**config.mk**
```make
export PLATFORM = asap7
export DESIGN_NAME = disp_link_sched
export DESIGN_NICKNAME = d
export VERILOG_FILES = /design/src/rtl/disp_link_pkg.sv /design/src/rtl/disp_link_sched_rr_pick.sv /design/src/rtl/disp_link_sched.sv
export SDC_FILE = /design/constraint.sdc
export NUM_CORES = 1
export LEC_CHECK = 0
export BUFFER_PORTS_ARGS = -buffer_cell BUFx2_ASAP7_75t_R
export CAP_MARGIN = 15
export CELL_PAD_IN_SITES_DETAIL_PLACEMENT = 1
export CELL_PAD_IN_SITES_GLOBAL_PLACEMENT = 2
export CORE_MARGIN = 1
export CORE_UTILIZATION = 25
export CORNER = BC
export DETAILED_ROUTE_END_ITERATION = 12
export PLACE_DENSITY = 0.69
export SLEW_MARGIN = 5
export SYNTH_ARGS = -nofsm -noshare
export SYNTH_HDL_FRONTEND = slang
export SYNTH_SLANG_ARGS = --single-unit
export TNS_END_PERCENT = 20
```
**constraint.sdc**
```tcl
# times in ps, capacitances in fF
create_clock -name clk -period 250 [get_ports clk]
set_clock_uncertainty 10 [all_clocks]
set_input_delay 25 -clock clk [delete_from_list [all_inputs] [get_ports clk]]
set_output_delay 25 -clock clk [all_outputs]
set_load 0.5 [all_outputs]
```
**src/rtl/disp_link_pkg.sv**
```systemverilog
// Shared definitions for the display-link scheduler: default sizes, FSM
// encoding and small indexing helpers.
package disp_link_pkg;

  localparam int DEF_WIDTH = 32;
  localparam int DEF_NREQ  = 4;

  typedef enum logic [1:0] {
    ST_IDLE = 2'd0,
    ST_HOLD = 2'd1,
    ST_GAP  = 2'd2
  } state_e;

  // Width of a source index; a single requester still needs one bit.
  function automatic int idx_w(input int n);
    return (n > 1) ? $clog2(n) : 1;
  endfunction

  // LSB position of source idx inside the packed data bus.
  function automatic int lane_lsb(input int idx, input int width);
    return idx * width;
  endfunction

endpackage

```
**src/rtl/disp_link_sched_rr_pick.sv**
```systemverilog
// Combinational round-robin picker: first set request at or above ptr,
// wrapping modulo NREQ.
module rr_pick
  import disp_link_pkg::*;
#(
  parameter int NREQ = DEF_NREQ,
  parameter int IW   = idx_w(DEF_NREQ)
) (
  input  logic [NREQ-1:0] req_i,
  input  logic [IW-1:0]   ptr_i,
  output logic [NREQ-1:0] onehot_o,
  output logic [IW-1:0]   idx_o,
  output logic            any_o
);

  always_comb begin
    // NOTE: every output gets a default before the loop so no path leaves
    // a value unassigned, which would otherwise infer a latch.
    onehot_o = '0;
    idx_o    = '0;
    any_o    = 1'b0;
    for (int k = 0; k < NREQ; k++) begin
      if (!any_o && req_i[(int'(ptr_i) + k) % NREQ]) begin
        any_o                                = 1'b1;
        idx_o                                = IW'((int'(ptr_i) + k) % NREQ);
        onehot_o[(int'(ptr_i) + k) % NREQ]   = 1'b1;
      end
    end
  end

endmodule

```
**src/rtl/disp_link_sched.sv**
```systemverilog
// Round-robin owner of the shared display link: each grant holds a snapshot
// word on the link for HOLD cycles, followed by GAP idle cycles.
module disp_link_sched
  import disp_link_pkg::*;
#(
  parameter int NREQ  = DEF_NREQ,
  parameter int WIDTH = DEF_WIDTH,
  parameter int HOLD  = 4,
  parameter int GAP   = 1
) (
  input  logic                    clk,
  input  logic                    rst,
  input  logic [NREQ-1:0]         req,
  input  logic [NREQ*WIDTH-1:0]   data,
  output logic [NREQ-1:0]         gnt,
  output logic                    done,
  output logic [WIDTH-1:0]        link_data,
  output logic                    link_valid,
  output logic [idx_w(NREQ)-1:0]  link_src
);

  localparam int IW = idx_w(NREQ);
  localparam int CW = $clog2(HOLD + 1);
  localparam int GW = (GAP > 0) ? $clog2(GAP + 1) : 1;

  state_e           state_q, state_d;
  logic [IW-1:0]    ptr_q, ptr_d, ptr_arb;
  logic [CW-1:0]    cnt_q, cnt_d;
  logic [GW-1:0]    gcnt_q, gcnt_d;
  logic [NREQ-1:0]  gnt_q, gnt_d;
  logic             done_q, done_d;
  logic [WIDTH-1:0] link_data_q, link_data_d;
  logic             link_valid_q, link_valid_d;
  logic [IW-1:0]    link_src_q, link_src_d;

  logic [NREQ-1:0]  win_oh;
  logic [IW-1:0]    win_idx;
  logic             win_any;
  logic             frame_end;
  logic             arb_now;

  assign frame_end = (state_q == ST_HOLD) && (cnt_q == CW'(HOLD));

  // The pointer advances on the frame's last edge, so a back-to-back
  // arbitration on that same edge must already see the advanced value.
  always_comb begin
    ptr_arb = ptr_q;
    if (frame_end) begin
      ptr_arb = (link_src_q == IW'(NREQ - 1)) ? '0 : link_src_q + IW'(1);
    end
  end

  rr_pick #(
    .NREQ (NREQ),
    .IW   (IW)
  ) u_pick (
    .req_i    (req),
    .ptr_i    (ptr_arb),
    .onehot_o (win_oh),
    .idx_o    (win_idx),
    .any_o    (win_any)
  );

  always_comb begin
    state_d      = state_q;
    ptr_d        = ptr_arb;
    cnt_d        = cnt_q;
    gcnt_d       = gcnt_q;
    gnt_d        = gnt_q;
    done_d       = 1'b0;
    link_data_d  = link_data_q;
    link_valid_d = link_valid_q;
    link_src_d   = link_src_q;
    arb_now      = 1'b0;

    unique case (state_q)
      ST_IDLE: arb_now = 1'b1;
      ST_HOLD: begin
        if (frame_end) begin
          if (GAP > 0) begin
            state_d      = ST_GAP;
            gcnt_d       = GW'(1);
            gnt_d        = '0;
            link_valid_d = 1'b0;
          end else begin
            arb_now = 1'b1;
          end
        end else begin
          cnt_d  = cnt_q + CW'(1);
          done_d = (cnt_d == CW'(HOLD));
        end
      end
      ST_GAP: begin
        if (gcnt_q == GW'(GAP)) arb_now = 1'b1;
        else                    gcnt_d  = gcnt_q + GW'(1);
      end
      default: state_d = ST_IDLE;
    endcase

    if (arb_now) begin
      gcnt_d = '0;
      if (win_any) begin
        state_d      = ST_HOLD;
        gnt_d        = win_oh;
        link_src_d   = win_idx;
        link_data_d  = data[lane_lsb(int'(win_idx), WIDTH) +: WIDTH];
        link_valid_d = 1'b1;
        cnt_d        = CW'(1);
        done_d       = (HOLD == 1);
      end else begin
        state_d      = ST_IDLE;
        gnt_d        = '0;
        link_valid_d = 1'b0;
        cnt_d        = '0;
      end
    end
  end

  // NOTE: state registers use non-blocking assignments so every flop samples
  // the pre-edge values regardless of statement order.
  always_ff @(posedge clk) begin
    if (rst) begin
      state_q      <= ST_IDLE;
      ptr_q        <= '0;
      cnt_q        <= '0;
      gcnt_q       <= '0;
      gnt_q        <= '0;
      done_q       <= 1'b0;
      link_data_q  <= '0;
      link_valid_q <= 1'b0;
      link_src_q   <= '0;
    end else begin
      state_q      <= state_d;
      ptr_q        <= ptr_d;
      cnt_q        <= cnt_d;
      gcnt_q       <= gcnt_d;
      gnt_q        <= gnt_d;
      done_q       <= done_d;
      link_data_q  <= link_data_d;
      link_valid_q <= link_valid_d;
      link_src_q   <= link_src_d;
    end
  end

  assign gnt        = gnt_q;
  assign done       = done_q;
  assign link_data  = link_data_q;
  assign link_valid = link_valid_q;
  assign link_src   = link_src_q;

endmodule

```
==> impl_metrics.toml, run 1 <==
[outcome]
status = "complete, but fails checks"
violations = "setup timing"

[final_layout]
finalNonFillerCells = 846
layout-drive-gt1-share_pct = 58.7
final_net_count = 867
antenna_cells = 0
flow.area_growth_from_synthesis_pct = 41.5

[yosys]
postSynthRegisterBits = 48
post_synthesis_cell_area_um2 = 58.8
yosysSeqAreaShare_pct = 23.8
synth_flop_type = "DFFHQNx1_ASAP7_75t_R"
synth_top_cell_by_area = "DFFHQNx1_ASAP7_75t_R"
yosys.area.top_type_share_pct = 23.8
post_synthesis_cell_count = 476
synth_area_per_cell_um2 = 0.124
synth_common_cells = "48 x DFFHQNx1_ASAP7_75t_R, 48 x INVx1_ASAP7_75t_R, 42 x AND4x1_ASAP7_75t_R"
synth.net_count = 610
ys_top_cells_by_area = "DFFHQNx1_ASAP7_75t_R 24%, OA31x2_ASAP7_75t_R 11%, AND4x1_ASAP7_75t_R 7.3%"
synth-async-reset-ratio_pct = 0
synth_cell_type_count = 39
synth.yosys.warnings = 1

[power_and_ir_drop]
seqPwrFrac_pct = 40.0
p_per_area_mw_per_mm2 = 10000
total_leakage_power_nw = 51.5
power.internal_mw = 0.569
clk_pwr_share_pct = 19.1
total_power_mw = 0.835
switching_power_mw = 0.265
comb_power_share_pct = 40.8
vdd_drop_max_uv = 2400
power.share.switching_pct = 31.8

[clocking]
cts_htree_levels = 2
clk_pin_slew_ps = 26
cts_made_buffers = 5
cts-root-to-sink-buffers = 2
clock-sinks = 48
worstSkewPairLatency_ps = 47
cts.root.buffer_cell = "BUFx4_ASAP7_75t_R"
cts_tree = "built"

[sta]
period_share_pct = 106
fmax_mhz = 3780
rsz0062_at_grt = "true"
report.final.hold_viol_count = 0
tightestPinTransition_ps = 78.6
maxSlewViolCount = 0
final.min_clock_period_ps = 265
final-setup-viol-count = 32
worst_slack_ps = -14.6
finalSetupTns_ps = -378
slew_headroom_pct = 75.4

[detailed_routing]
routed-via-count = 5932
postRouteAntennaNets = 0
drt-initial-drc-count = 181
vias_per_cell = 7.01
post-route-drc-count = 0
finalWirelength_mm = 2.12
wire_per_inst_um = 2.51
detailedRoute.firstPassIterationCount = 4

[min_path]
min_from = "data[79]"
hold-path-cell-count = 4
path_class_of_the_lowest_slack_min_delay_path = "input port to flip-flop"
hold_path_end = "link_data[15]"

[global_route]
first_global_vias = 5922
largest_net_degree_at_the_start_of_global_routing = 30
aggregate_global_routing_overflow = 0
grt_pass1_wl_mm = 3.16
grt_use_total_pct = 8.21

[critical_path]
critical_path.max_fanout = 8
setup.worst_path.end_class = "flip-flop"
start_to_end_type_of_the_worst_setup_path = "flip-flop to flip-flop"
setup.reg_to_reg.worst_slack_ps = -15
worstPathRequired_ps = 283
critical_path.reg2reg.startpoint = "state_q[1]"
crit_arrival_ps = 298
reg2reg_to = "link_data[7]"
worstSetupStartpointType = "flip-flop"
r2r.worst_path.cells = 8

[floorplan]
placementRows = 56
die_width_um = 17.3
dieArea_um2 = 301
ios = 174
floorplan.core_area_um2 = 231
initial_utilization_pct = 25.5
die_h_um = 17.3

[placement]
placed_cells = 766
post_dp_hpwl_mm = 1.58
final_weighted_congestion_of_routability_driven_global_placement = 0.566
portBuffers = 173

[job]
drv_cap = 0
## repair_timing
action / 4_1_cts / 5_1_grt
endpoints found under the setup margin: 32 / 33
pin swaps: 15 / 14
hold buffers: 60 / 4
setup buffers: 2 / 1
gates cloned: 5 / 0
resized for setup: 13 / 1
endpoints found under the hold margin: 21 / 4
## worst max path at each step
stage / to / from / slack (ps)
after floorplan: link_data[12] / cnt_q[1] / -11
after global placement: link_data[24] / state_q[0] / -11
after detailed placement: link_data[24] / state_q[0] / -14
after CTS: link_data[0] / cnt_q[0] / -10
after global routing: link_data[7] / state_q[1] / -18
final: link_data[7] / state_q[1] / -15
## critical path, stage by stage (launching register included)
cell and delay, ps:
DFFHQNx2_ASAP7_75t_R 49, INVx2_ASAP7_75t_R 7, OR5x1_ASAP7_75t_R 42, OA211x2_ASAP7_75t_R 39, OR3x2_ASAP7_75t_R 36, BUFx6f_ASAP7_75t_R 19
AND4x1_ASAP7_75t_R 12, OA211x2_ASAP7_75t_R 21, AO221x1_ASAP7_75t_R 22
## cell type report
type | instances | area, um^2
clock inverter | 2 | 0.146
inverter | 53 | 2.42
clock buffer | 6 | 0.583
timing repair buffer | 302 | 24.2
sequential | 48 | 14.0
fill | 1440 | 148
tap | 112 | 3.27
multi-input combinational | 323 | 38.6
## routing by layer
layer / wire length (um) / global-route usage [%]
M7: 0 / 0
M5: 106 / 2.64
M2: 838 / 18.7
M3: 992 / 16.1
M6: 0 / 0
M4: 184 / 2.62
## registers in the layout, indices dropped and copies added, names as in the netlist
name        count
gnt             4
link_data      32
link_src        2
gcnt_q          1
ptr_q           2
state_q         2
link_valid      1
cnt_q           3
done            1
## stage by stage
stage / instance area, um^2 / hold WS [ps] / utilization [%] / worst slack, ps
floorplan: 59.2 / 22.2 / - / -10.7
global placement: 76.6 / 35.7 / 33.2 / -11.4
detailed placement: 76.6 / 35.8 / 33.2 / -14.4
CTS: 82.8 / 0.132 / 35.8 / -10.4
global route: 83.2 / 0.244 / 36.0 / -18.1
finish: 83.2 / 1.35 / 36.0 / -14.6
## placed cells by master (no fill, tap or decap), types with 2 or more instances in the layout
cell type and count:
BUFx6f_ASAP7_75t_R 17, OA31x2_ASAP7_75t_R 29, AND4x1_ASAP7_75t_R 42, AND2x2_ASAP7_75t_R 19
AO32x1_ASAP7_75t_R 22, BUFx2_ASAP7_75t_R 240, AND5x1_ASAP7_75t_R 2, OR3x2_ASAP7_75t_R 2
AOI221x1_ASAP7_75t_R 8, AND2x4_ASAP7_75t_R 4, AO21x1_ASAP7_75t_R 25, BUFx4_ASAP7_75t_R 5
BUFx3_ASAP7_75t_R 44, OA211x2_ASAP7_75t_R 20, NOR2x1_ASAP7_75t_R 19, DFFHQNx1_ASAP7_75t_R 47
OA21x2_ASAP7_75t_R 17, INVx2_ASAP7_75t_R 5, AO222x2_ASAP7_75t_R 11, OR3x1_ASAP7_75t_R 9
OR2x2_ASAP7_75t_R 3, AO221x1_ASAP7_75t_R 7, OAI21x1_ASAP7_75t_R 2, AOI21x1_ASAP7_75t_R 22
INVx1_ASAP7_75t_R 47, INVx3_ASAP7_75t_R 3, OR4x1_ASAP7_75t_R 3, XNOR2x2_ASAP7_75t_R 2
NAND2x1_ASAP7_75t_R 14, AND3x1_ASAP7_75t_R 30
## cell families after synthesis
kind of cell,after synthesis,share of synthesized area [%]
AOI/OAI and AO/OA,168,39.6
and+or+nand+nor,153,24.9
buffers and inverters,105,11.2
DFF,48,23.8
xor gates and xnor gates,2,0.545
## power by group through the flow
stage	Combinational (mW)	Clock, mW	Sequential [mW]
2_1_floorplan	0.196	0	0.345
3_3_place_gp	0.309	0	0.345
3_5_place_dp	0.310	0	0.346
4_1_cts	0.340	0.163	0.335
5_1_grt	0.355	0.173	0.336
6_report	0.341	0.160	0.334
No activity file was read; power rests on OpenSTA's default activity.
==> run 2: changes to the inputs <==
- MAX_ROUTING_LAYER: not set -> M5
- SKIP_LAST_GASP: not set -> 1
==> impl_metrics.toml, run 2 (synthesized netlist as in run 1, its figures left out) <==
[power_and_ir_drop]
comb_power_share_pct = 40.4
p_per_area_mw_per_mm2 = 10000
clk_pwr_share_pct = 19.2
total_power_mw = 0.829
total_leakage_power_nw = 50.8
power.internal_mw = 0.566
seqPwrFrac_pct = 40.4
vdd_drop_max_uv = 2440
power.share.switching_pct = 31.8
switching_power_mw = 0.263

[floorplan]
floorplan.core_area_um2 = 231
die_h_um = 17.3
die_width_um = 17.3
placementRows = 56
initial_utilization_pct = 25.5
ios = 174
dieArea_um2 = 301

[sta]
final-setup-viol-count = 33
report.final.hold_viol_count = 0
final.min_clock_period_ps = 267
period_share_pct = 107
hold_slack_ps = 2.34
fmax_mhz = 3740
rsz0062_at_grt = "true"
maxSlewViolCount = 0
worst_slack_ps = -17.1
tightestPinTransition_ps = 79.6
slew_headroom_pct = 75.1
finalSetupTns_ps = -388

[detailed_routing]
detailedRoute.firstPassIterationCount = 4
post-route-drc-count = 0
wl_m2_um = 853
routed-via-count = 5968
routed-wl-m4_um = 175
vias_per_cell = 7.05
wire_per_inst_um = 2.50
routed-wl-m3_um = 973
top_layer = "M5"
postRouteAntennaNets = 0
drt-initial-drc-count = 153
finalWirelength_mm = 2.11

[global_route]
grt_pass1_wl_mm = 3.19
grt_use_total_pct = 10.8
largest_net_degree_at_the_start_of_global_routing = 30
aggregate_global_routing_overflow = 0
first_global_vias = 5959

[final_layout]
final_core_util_pct = 35.8
final_net_count = 868
stdcell_area_um2 = 82.7
most-common-layout-cells = "246 x BUFx2_ASAP7_75t_R, 47 x INVx1_ASAP7_75t_R, 47 x DFFHQNx1_ASAP7_75t_R"
largest_reg_flops = 32
layout-drive-gt1-share_pct = 58.4
finalNonFillerCells = 847
antenna_cells = 0
layout_commonest_cell = "BUFx2_ASAP7_75t_R"
flow.area_growth_from_synthesis_pct = 40.6

[critical_path]
setup.reg_to_reg.worst_slack_ps = -17
worstPathRequired_ps = 274
crit_arrival_ps = 291
critical_path.max_fanout = 20
setup.worst_path.end_class = "flip-flop"
worstSetupStartpointType = "flip-flop"
start_to_end_type_of_the_worst_setup_path = "flip-flop to flip-flop"

[min_path]
path_class_of_the_lowest_slack_min_delay_path = "input port to flip-flop"

[outcome]
status = "complete, but fails checks"
violations = "setup timing"

[clocking]
worstSkewPairLatency_ps = 47
clock-sinks = 48
cts_htree_levels = 2
cts-root-to-sink-buffers = 2
cts_made_buffers = 5
cts_tree = "built"
clk_pin_slew_ps = 24
cts.root.buffer_cell = "BUFx4_ASAP7_75t_R"

[placement]
placed_area_um2 = 76.5
final_weighted_congestion_of_routability_driven_global_placement = 0.593
placed_cells = 765
portBuffers = 173
worst_setup_slack_after_placement_ps = -13.7
post_dp_hpwl_mm = 1.57

[job]
drv_cap = 0
[run 2: cell count changes in the layout (fill, tap and decap cells not counted), sizes merged]
cell  before  now
BUF      308  309
[run 2: cell type report]
class                      count  area (um^2)
clock buffer                   6        0.583
clock inverter                 2        0.146
fill                        1455          148
inverter                      53         2.42
multi-input combinational    323         38.3
sequential                    48         14.0
tap                          112         3.27
timing repair buffer         303         24.0
[run 2: per-layer routing]
layer  up-vias  GRT usage [%]
M4          98           2.49
M7           -              -
M3         362           16.4
M6           0              -
M1        2314              -
M2        3194           18.8
M5           0           2.70
[run 2: power by group through the flow]
stage | clock network [mW] | logic, mW | registers, mW
floorplan | 0 | 0.196 | 0.345
global placement | 0 | 0.308 | 0.345
detailed placement | 0 | 0.309 | 0.346
CTS | 0.165 | 0.335 | 0.335
global route | 0.173 | 0.350 | 0.336
finish | 0.159 | 0.335 | 0.335
[run 2: worst paths after layout]
kind | startpoint | to | depth (start not counted)
setup reg to reg | cnt_q[2] | link_data[25] | 10
hold / removal | data[0] | link_data[0] | 3
setup / recovery | cnt_q[2] | link_data[25] | 10
hold reg to reg | gnt[3] | gnt[3] | 2
[run 2: worst max-delay path, cell delays in order (launching register included)]
cell and delay (ps):
DFFHQNx1_ASAP7_75t_R 47, INVx2_ASAP7_75t_R 11, BUFx3_ASAP7_75t_R 15, AND3x1_ASAP7_75t_R 26, OA211x2_ASAP7_75t_R 26, AO21x1_ASAP7_75t_R 23, BUFx6f_ASAP7_75t_R 20, BUFx6f_ASAP7_75t_R 19
AND4x1_ASAP7_75t_R 26, AOI21x1_ASAP7_75t_R 10, AOI221x1_ASAP7_75t_R 12
[run 2: repair_timing]
item,in CTS,in global routing
endpoints found under the hold margin,23,1
setup buffers,1,1
setup endpoints to repair,32,33
hold buffers,70,1
pin swaps,2,2
gates cloned,0,1
resized for setup,1,1
==> run 3: changes to the inputs <==
- CTS_BUF_LIST: not set -> BUFx4_ASAP7_75t_R BUFx8_ASAP7_75t_R BUFx16f_ASAP7_75t_R
==> impl_metrics.toml, run 3 (synthesized netlist as in run 1, its figures left out) <==
[placement]
worst_setup_slack_after_placement_ps = -13.7
placed_cells = 765
portBuffers = 173
placed_area_um2 = 76.5
final_weighted_congestion_of_routability_driven_global_placement = 0.593
post_dp_hpwl_mm = 1.57

[clocking]
cts_tree = "built"
clk_pin_slew_ps = 23
clock-sinks = 48
cts_made_buffers = 5
cts-root-to-sink-buffers = 2
cts_htree_levels = 2
worstSkewPairLatency_ps = 46
cts.root.buffer_cell = "BUFx4_ASAP7_75t_R"

[detailed_routing]
finalWirelength_mm = 2.13
routed-via-count = 6029
drt-initial-drc-count = 158
wire_per_inst_um = 2.51
vias_per_cell = 7.10
postRouteAntennaNets = 0
detailedRoute.firstPassIterationCount = 4
post-route-drc-count = 0

[critical_path]
critical_path.reg2reg.startpoint = "state_q[1]"
crit_buf_inv = 4
crit_family = "buffers and inverters"
worstSetupStartpointType = "flip-flop"
crit_slowest_cell = "DFFHQNx2_ASAP7_75t_R"
cpPeakStageDelay_ps = 47
worstPathRequired_ps = 274
r2r.worst_path.cells = 10
crit_chain = "BUFx3 > AND5x2 > BUFx3 > NAND3x1 > AO21x1 > BUFx6f > BUFx6f > AND4x1 > AOI21x1 > AOI221x1"
start_to_end_type_of_the_worst_setup_path = "flip-flop to flip-flop"
crit_arrival_ps = 294
cp.depth = 10
critical_path.startpoint = "state_q[1]"
setup.worst_path.end_class = "flip-flop"
critical_path.max_fanout = 20

[sta]
rsz0062_at_grt = "true"
slew_headroom_pct = 75.0
worst_slack_ps = -19.1
finalSetupTns_ps = -384
period_share_pct = 108
final.min_clock_period_ps = 269
hold_slack_ps = 2.13
tightestPinTransition_ps = 80.0
fmax_mhz = 3720
report.final.hold_viol_count = 0
final-setup-viol-count = 32
maxSlewViolCount = 0

[power_and_ir_drop]
total_power_mw = 0.838
p_per_area_mw_per_mm2 = 10100
total_leakage_power_nw = 51.6
vdd_drop_max_uv = 2500

[final_layout]
layout_commonest_cell = "BUFx2_ASAP7_75t_R"
most-common-layout-cells = "243 x BUFx2_ASAP7_75t_R, 47 x INVx1_ASAP7_75t_R, 47 x DFFHQNx1_ASAP7_75t_R"
flow.area_growth_from_synthesis_pct = 41.4
largest_reg_flops = 32
final_core_util_pct = 36.0
finalNonFillerCells = 849
layout-drive-gt1-share_pct = 58.6
final_net_count = 870
final.fill_count = 1452
antenna_cells = 0
stdcell_area_um2 = 83.2

[floorplan]
floorplan.core_area_um2 = 231
placementRows = 56
initial_utilization_pct = 25.5
die_h_um = 17.3
die_width_um = 17.3
dieArea_um2 = 301
ios = 174

[global_route]
grt_use_total_pct = 10.6
first_global_vias = 5936
aggregate_global_routing_overflow = 0
grt_pass1_wl_mm = 3.16
largest_net_degree_at_the_start_of_global_routing = 30

[outcome]
status = "complete, but fails checks"
violations = "setup timing"

[min_path]
hold-path-cell-count = 3
min_from = "data[0]"
path_class_of_the_lowest_slack_min_delay_path = "input port to flip-flop"

[job]
drv_cap = 0
run 3: area by class of cell:
class                   instances  area (um^2)  area share [%]
well taps                     112         3.27            3.93
inverters                      53         2.42            2.91
clock inverters                 2        0.146           0.175
repair buffers                305         24.2            29.1
flip-flops and latches         48         14.0            16.8
clock buffers                   6        0.612           0.736
multi-input cells             323         38.5            46.3
run 3: worst paths after layout:
| kind | to | slack (ps) |
|---|---|---|
| max | link_data[25] | -19 |
| min | link_data[0] | 2 |
| max reg2reg | link_data[25] | -19 |
| min reg2reg | gnt[3] | 35 |
run 3: power by group:
| group | leakage, nW | switching, mW | internal, mW |
|---|---|---|---|
| Combinational | 43.3 | 0.149 | 0.190 |
| Clock | 0.554 | 0.103 | 0.0621 |
| Sequential | 7.81 | 0.0147 | 0.320 |
| Total | 51.6 | 0.266 | 0.572 |
run 3: routing by layer:
metal / part of all wire (%) / GRT usage [%] / wire, um / vias to the layer above
M1: - / - / - / 2318
M2: 41 / 18.6 / 863 / 3264
M3: 46 / 16.1 / 982 / 355
M4: 8.2 / 2.57 / 174 / 92
M5: 5.1 / 2.71 / 108 / 0
M6: 0 / - / 0 / 0
M7: 0 / - / 0 / -
run 3: timing repair:
action,CTS,global route
resized for setup,2,7
pin swaps,2,2
gates cloned,0,4
hold buffers,65,2
endpoints found under the hold margin,22,2
setup buffers,0,5
endpoints found under the setup margin,32,32
run 3: tightest hold or removal path, stage by stage:
cell,delay (ps)
BUFx2_ASAP7_75t_R,11
AO21x1_ASAP7_75t_R,14
AO221x1_ASAP7_75t_R,19
